**src/rtl/mul_pkg.sv**
```systemverilog
// Shared types and sizing helpers for the sequential shift-and-add multiplier.
package mul_pkg;

  localparam logic [1:0] IDLE_CODE = 2'd0;
  localparam logic [1:0] RUN_CODE  = 2'd1;
  localparam logic [1:0] FIX_CODE  = 2'd2;

  typedef enum logic [1:0] {
    IDLE = IDLE_CODE,
    RUN  = RUN_CODE,
    FIX  = FIX_CODE
  } state_e;

  // Iteration counter must hold the value WIDTH itself.
  function automatic int cnt_width(input int width);
    return $clog2(width + 1);
  endfunction

endpackage

```
**src/rtl/mul_mag.sv**
```systemverilog
// Operand magnitude/sign split; in unsigned mode the raw value passes through.
module mul_mag #(
  parameter int WIDTH = 8
) (
  input  logic [WIDTH-1:0] value,
  input  logic             signed_mode,
  output logic [WIDTH-1:0] magnitude,
  output logic             sign
);

  assign sign = signed_mode & value[WIDTH-1];
  // |-2^(WIDTH-1)| wraps to 2^(WIDTH-1), which is the correct unsigned magnitude.
  assign magnitude = sign ? (~value + WIDTH'(1)) : value;

endmodule

```
**src/rtl/mul_seq_signed.sv**
```systemverilog
// Sequential signed/unsigned shift-and-add multiplier, WIDTH+1 cycle latency.
//
// state | meaning
// IDLE  | waiting for start, result held
// RUN   | one shift-and-add iteration per cycle, cnt counts down from WIDTH
// FIX   | apply sign to accumulator, write result, pulse done
module mul_seq_signed
  import mul_pkg::*;
#(
  parameter int WIDTH = 8
) (
  input  logic               clk,
  input  logic               rstn,
  input  logic               start,
  input  logic               signed_mode,
  input  logic [WIDTH-1:0]   a,
  input  logic [WIDTH-1:0]   b,
  output logic [2*WIDTH-1:0] result,
  output logic               done,
  output logic               busy
);

  localparam int CW = cnt_width(WIDTH);

  state_e             state;
  logic [2*WIDTH-1:0] mcand;
  logic [2*WIDTH-1:0] acc;
  logic [WIDTH-1:0]   mplier;
  logic [CW-1:0]      cnt;
  logic               neg;

  logic [WIDTH-1:0]   mag_a;
  logic [WIDTH-1:0]   mag_b;
  logic               sign_a;
  logic               sign_b;

  mul_mag #(.WIDTH(WIDTH)) u_mag_a (
    .value       (a),
    .signed_mode (signed_mode),
    .magnitude   (mag_a),
    .sign        (sign_a)
  );

  mul_mag #(.WIDTH(WIDTH)) u_mag_b (
    .value       (b),
    .signed_mode (signed_mode),
    .magnitude   (mag_b),
    .sign        (sign_b)
  );

  always_ff @(posedge clk) begin
    if (!rstn) begin
      state  <= IDLE;
      mcand  <= '0;
      acc    <= '0;
      mplier <= '0;
      cnt    <= '0;
      neg    <= 1'b0;
      result <= '0;
      done   <= 1'b0;
      busy   <= 1'b0;
    end else begin
      done <= 1'b0;
      unique case (state)
        IDLE: begin
          if (start) begin
            mcand  <= {{WIDTH{1'b0}}, mag_a};
            mplier <= mag_b;
            neg    <= sign_a ^ sign_b;
            acc    <= '0;
            cnt    <= CW'(WIDTH);
            busy   <= 1'b1;
            state  <= RUN;
          end
        end
        RUN: begin
          if (mplier[0]) begin
            acc <= acc + mcand;
          end
          mcand  <= mcand << 1;
          mplier <= mplier >> 1;
          cnt    <= cnt - CW'(1);
          if (cnt == CW'(1)) begin
            state <= FIX;
          end
        end
        FIX: begin
          result <= neg ? -acc : acc;
          done   <= 1'b1;
          busy   <= 1'b0;
          state  <= IDLE;
        end
        default: begin
          state <= IDLE;
          busy  <= 1'b0;
        end
      endcase
    end
  end

endmodule

```
**config.mk**
```make
export PLATFORM = ihp-sg13g2
export DESIGN_NAME = mul_seq_signed
export DESIGN_NICKNAME = d
export VERILOG_FILES = /design/src/rtl/mul_pkg.sv /design/src/rtl/mul_mag.sv /design/src/rtl/mul_seq_signed.sv
export SDC_FILE = /design/constraint.sdc
export NUM_CORES = 1
export LEC_CHECK = 0
export ABC_AREA = 1
export BUFFER_PORTS_ARGS = -buffer_cell sg13g2_buf_2
export CORE_MARGIN = 25
export CORE_UTILIZATION = 45
export CTS_BUF_LIST = sg13g2_buf_2 sg13g2_buf_4 sg13g2_buf_8
export DETAILED_ROUTE_END_ITERATION = 12
export HOLD_SLACK_MARGIN = 0.1
export PLACE_DENSITY = 0.72
export SLEW_MARGIN = 20
export SYNTH_ARGS = -nofsm -noshare
export SYNTH_HDL_FRONTEND = slang
export SYNTH_SLANG_ARGS = --single-unit
```
**constraint.sdc**
```tcl
create_clock -name clk -period 1.7 [get_ports clk]
set_input_delay 0.255 -clock clk [delete_from_list [all_inputs] [get_ports clk]]
set_output_delay 0.255 -clock clk [all_outputs]
set_load 0.02 [all_outputs]
```
# ---- Word level (Yosys, flattened, before mapping)
# Cells that the tools add are included.
dict set report word_totals {
  regBits 65
  input_bits 20
  output_inout_bits 18
}
dict set report op_classes {
  addsub 5
  eq_ne 6
  mux 18
  n_bitwise 6
  reduce_logical 7
}
# cell count
set ops {}
lappend ops {{two-way mux 16 bit} 4}
lappend ops {{one-hot mux 16 bit (2 select lines)} 2}
lappend ops {{two-way mux 8 bit} 3}
lappend ops {{adder 16 bit} 1}
lappend ops {{adder 8 x 1 -> 8 bit (second input constant)} 2}
lappend ops {{negator 16 bit} 1}
lappend ops {{inverter 8 bit} 2}
lappend ops {{one-hot mux 8 bit (2 select lines)} 1}
lappend ops {{one-hot mux 4 bit (2 select lines)} 1}
lappend ops {{AND reduction 2 bit} 4}
lappend ops {{inequality test 2 bit (second input constant)} 3}
lappend ops {{== test 4 x 1 -> 1 bit (second input constant)} 1}
lappend ops {{two-way mux 2 bit} 2}
lappend ops {{two-way mux 4 bit} 1}
lappend ops {{one-hot mux 2 bit (2 select lines)} 1}
lappend ops {{subtractor 4 x 1 -> 4 bit (second input constant)} 1}
lappend ops {{AND reduction 3 bit} 1}
lappend ops {{AND 1 bit} 2}
lappend ops {{== test 2 x 1 -> 1 bit (second input constant)} 1}
lappend ops {{== test 2 bit (second input constant)} 1}
lappend ops {{zero test 2 bit} 1}
lappend ops {{two-way mux 1 bit} 2}
lappend ops {{one-hot mux 1 bit (2 select lines)} 1}
lappend ops {{nonzero test 2 bit} 1}
lappend ops {{2 further kinds} 2}

# ---- Longest topological paths before layout
dict set report depth {
  depth_word 5
  mapped_depth 20
}

# ---- By module
# Synthesis repeated with hierarchy kept, for this count alone.
dict set report unflattened {
  cells_unflattened 517
  area_unflattened_um2 7048.1
}
# module n_inst cells_each area_each_um2 seq_area_each_um2
set modules_own_cells {}
lappend modules_own_cells {mul_seq_signed 1 457 6507.4 3184.3}
lappend modules_own_cells {mul_mag 2 30 270.3 0.0}

# ---- Least setup slack after synthesis
# No wires, ideal clock.
dict set report synth_timing {
  kind {reg-to-reg}
  start {reg mcand[0]}
  end {reg acc[14]}
  setup_ps 117
  arrival_time_ps 1415
  slack_ps 168
  stages_incl_launch_ff 21
  n_path_buf 0
  synth_period_minus_slack_ps 1532
  cell_sequence {dfrbpq_1 nand2_2 o21ai_1 nand2_2 nand2_2 nand2_2 nand3_1 nand2_2 nand2_2 nand3_1 nand2_2 nand3_1 nand2_2 nand3_1 nand2_2 nand2_2 nand2_2 nand2_2 nand2_2 nand3_1 nand2_1}
}
dict set report synth_via {
  elab_chain_len 3
}
# element line
set synth_lines {}
lappend synth_lines {{from (decl)} mul_seq_signed.sv:26} ;# logic [2*WIDTH-1:0] mcand;
lappend synth_lines {{from (signal assigned)} mul_seq_signed.sv:67} ;# mcand <= {{WIDTH{1'b0}}, mag_a};
lappend synth_lines {{from (signal assigned)} mul_seq_signed.sv:80} ;# mcand <= mcand << 1;
lappend synth_lines {{adder 16 bit} mul_seq_signed.sv:78} ;# acc <= acc + mcand;
lappend synth_lines {{two-way mux 16 bit} mul_seq_signed.sv:77} ;# if (mplier[0]) begin
lappend synth_lines {{one-hot mux 16 bit (2 select lines)} mul_seq_signed.sv:64} ;# unique case (state)
lappend synth_lines {{to (signal assigned)} mul_seq_signed.sv:78}
lappend synth_lines {{to (decl)} mul_seq_signed.sv:27} ;# logic [2*WIDTH-1:0] acc;
# No other way between the ends. The select of a mux whose other input is x is not followed.
# A chain may end at the register's enable or synchronous reset.

# ---- Worst setup path in the final report
dict set report layout_timing {
  start {reg acc[0]}
  end {reg acc[15]}
}
dict set report layout_via {
  elab_chain_len 3
}
# element line
set layout_lines {}
lappend layout_lines {{adder 16 bit} mul_seq_signed.sv:78}
lappend layout_lines {{two-way mux 16 bit} mul_seq_signed.sv:77}
lappend layout_lines {{one-hot mux 16 bit (2 select lines)} mul_seq_signed.sv:64}
# No other way between the ends. The select of a mux whose other input is x is not followed.

==> run metrics <==
Post-CTS Hold Fix Bufs=0; ANT cells=0; CP required=between 1500 and 2000 ps; Area contributors post-synth=dfrbpq_1 46%, nand2_1 9.2%, o21ai_1 6.6%; failing checks=fanout limit; Die Height=roughly 170 um; simple-gate portion of the synthesized area=0.246; leading cell type in the layout, fill and taps excluded=nand2_1; fin nets=690; Fin. Hold Viols=0; first-pass GRT wire length=21000 um; # DRC=0; Slew Viols, Final=0; drt total wl=13100 um; first-pass iteration count of the detailed router=4; switch share=0.222; placed cells=618; DR WL Metal4=348 um; Comb pwr share=0.151; xor and xnor area share after synthesis=0.0498; overall routing resource usage=0.0581; vias per cell=5.33; WL per Instance=19.2 um; initial core utilization=0.467; Mapped Avg Cell Area=13.8 um^2; Post-Route Skew=7.42 ps; CP Capture Type=flip-flop; CORE AREA=15000 um^2; sequential group share of total power=0.565; critical path launch point type=flip-flop; fillcell total=851; run status=complete, but fails checks; sequential share of the synthesized area=0.456; vias post-DR=3638; Power Dens Cells=487 nW/um^2; row cnt=32; largest net degree at the start of global routing=17; yosys warns=1; Setup WS pre-CTS=-14.5 ps; final core occ=0.574; Crit Path Class=reg2reg; final instance area=about 8600 um^2; Finish-stage setup viols=0; top-level I/O count=38; Gate Count Post-Synth=507; cell internal pwr=roughly 3.3 mW; clock tree buffer depth=2; clock power share=0.285; crit path DAT=1860 ps; setup_tns=0 ps; CTS tree=built; Area growth, synth to finish=22.9%; CTS Buf Count=17; Clock Root Buffer=buf_4; vias in the first global route=between 3000 and 4000; Yosys reg bits=65; tap cells=0; compound-gate portion of the synthesized area=0.179; HP Class=in2reg; post-DP HPWL=10200 um; setup ws final=58.0 ps; mapped cell area=approximately 7000 um^2; Clk Latency, worst-skew pair=330 ps; GR Overflow Total=0; fmax=609 MHz; TritonCTS Sinks=between 60 and 70; Tot Pwr=4.19 mW; post-synth top area share=0.456; Psw=0.928 mW; pins over their fanout limit=1; Tmin final=1640 ps; unrepaired setup endpoints after global routing=yes; Slew headroom=0.903; Area after DPL=roughly 7900 um^2; Slew @ Worst Pin=243 ps; maximum fanout along the worst path=4; Initial DRC Count=between 150 and 200; Finished Layout Cells=between 600 and 700; Tcrit/Tclk final=0.966; most frequent cells in the layout=87 x nand2_1, 75 x inv_1, 65 x tiehi; mux share of post-synthesis cell area=0; Port Buffer Count=37; clk slew on worst S/H paths=30 ps; Metal2 WL=6820 um; number of antenna violations at the first check in global routing=0; post-synth top area cell=dfrbpq_1; htree depth=4; antenna-violating nets left=0; peak supply drop=~13 mV; Die Area=30500 um^2; Metal3 wire length=about 6000 um; hold slack=136 ps; placer congestion estimate=between 0.5 and 0.6; layout cell share with drive strength beyond 1=0.135; max-cap violations=0; P_leak=437 nW; Cell variety after synth=26; largest family of logic cells by synthesized area=simple AND/OR/NAND/NOR gates; die width=175 um
cells in the mapped netlist, drive strengths merged:
master,instances
a221oi,2
and2,3
nor3,2
nand3,21
nand3b,6
dfrbpq,65
xor2,5
buf,19
nor2b,5
xnor2,19
a21oi,47
a22oi,26
nand2,112
a21o,4
o21ai,51
nand2b,9
or2,2
nor2,47
inv,61
tiehi,1
final timing paths:
kind	from	to	slack, ps	depth (start not counted)
worst min-delay path	b[7]	mplier[7]	140	3
worst max-delay path	acc[0]	acc[15]	60	20
worst min register to register	result[3]	result[3]	300	2
worst max register to register	acc[0]	acc[15]	60	20
cell families (layout without fill, tap and decap cells):
group / count (synthesis) / after routing
AO/OA/AOI/OAI: 130 / 130
XOR/XNOR: 24 / 24
buffers and inverters: 80 / 192
flip-flops: 65 / 65
other: 1 / 65
AND/OR/NAND/NOR: 207 / 207
timing repair:
item / CTS / global route
endpoints found under the setup margin: 1 / 7
pin swaps: 3 / 13
setup buffers: 3 / 30
resized for setup: 0 / 8
state kept, by name, indices dropped and copies added (netlist names):
register,flops
state,2
done,1
neg,1
result,16
cnt,4
mcand,16
acc,16
mplier,8
busy,1
final cells by class:
cell class	instances	area, um^2	area share
clock buffers	17	392	0.0456
flip-flops and latches	65	3190	0.372
clock inverters	15	81.6	0.00950
tie cells	65	472	0.0549
multi-input cells	361	3330	0.388
inverters	61	334	0.0389
repair buffers	99	787	0.0916
metal layers:
layer / GRT usage / part of all wire / vias to the layer above
Metal2: 0.139 / 0.52 / 1578
Metal4: 0 / 0.027 / 0
Metal3: 0.0977 / 0.45 / 69
Metal5: 0 / 0 / -
Metal1: - / - / 1991
worst max-delay path: stages, from the launching register on:
cell,delay (ps)
dfrbpq_2,200
nand2_2,70
o21ai_1,140
nand2_2,80
nand2_2,50
nand2_2,50
nand3_1,60
nand3_1,130
nand2_2,60
nand3_1,110
nand2_2,60
nand3_1,90
nand2_2,50
nand2_2,60
nand2_2,40
nand2_2,60
nand2_2,40
nand2_2,50
nand2_2,30
nand3_1,60
nand2_1,40
power groups by stage:
stage                     clock network (mW)  registers, mW  logic, mW
final                                   1.19           2.36      0.631
after global placement                     0           2.38      0.588
after CTS                               1.22           2.36      0.610
after detailed placement                   0           2.38      0.604
after global routing                    1.29           2.38      0.714
after floorplan                            0           2.40      0.390
Power figures use the tool's default switching activity.
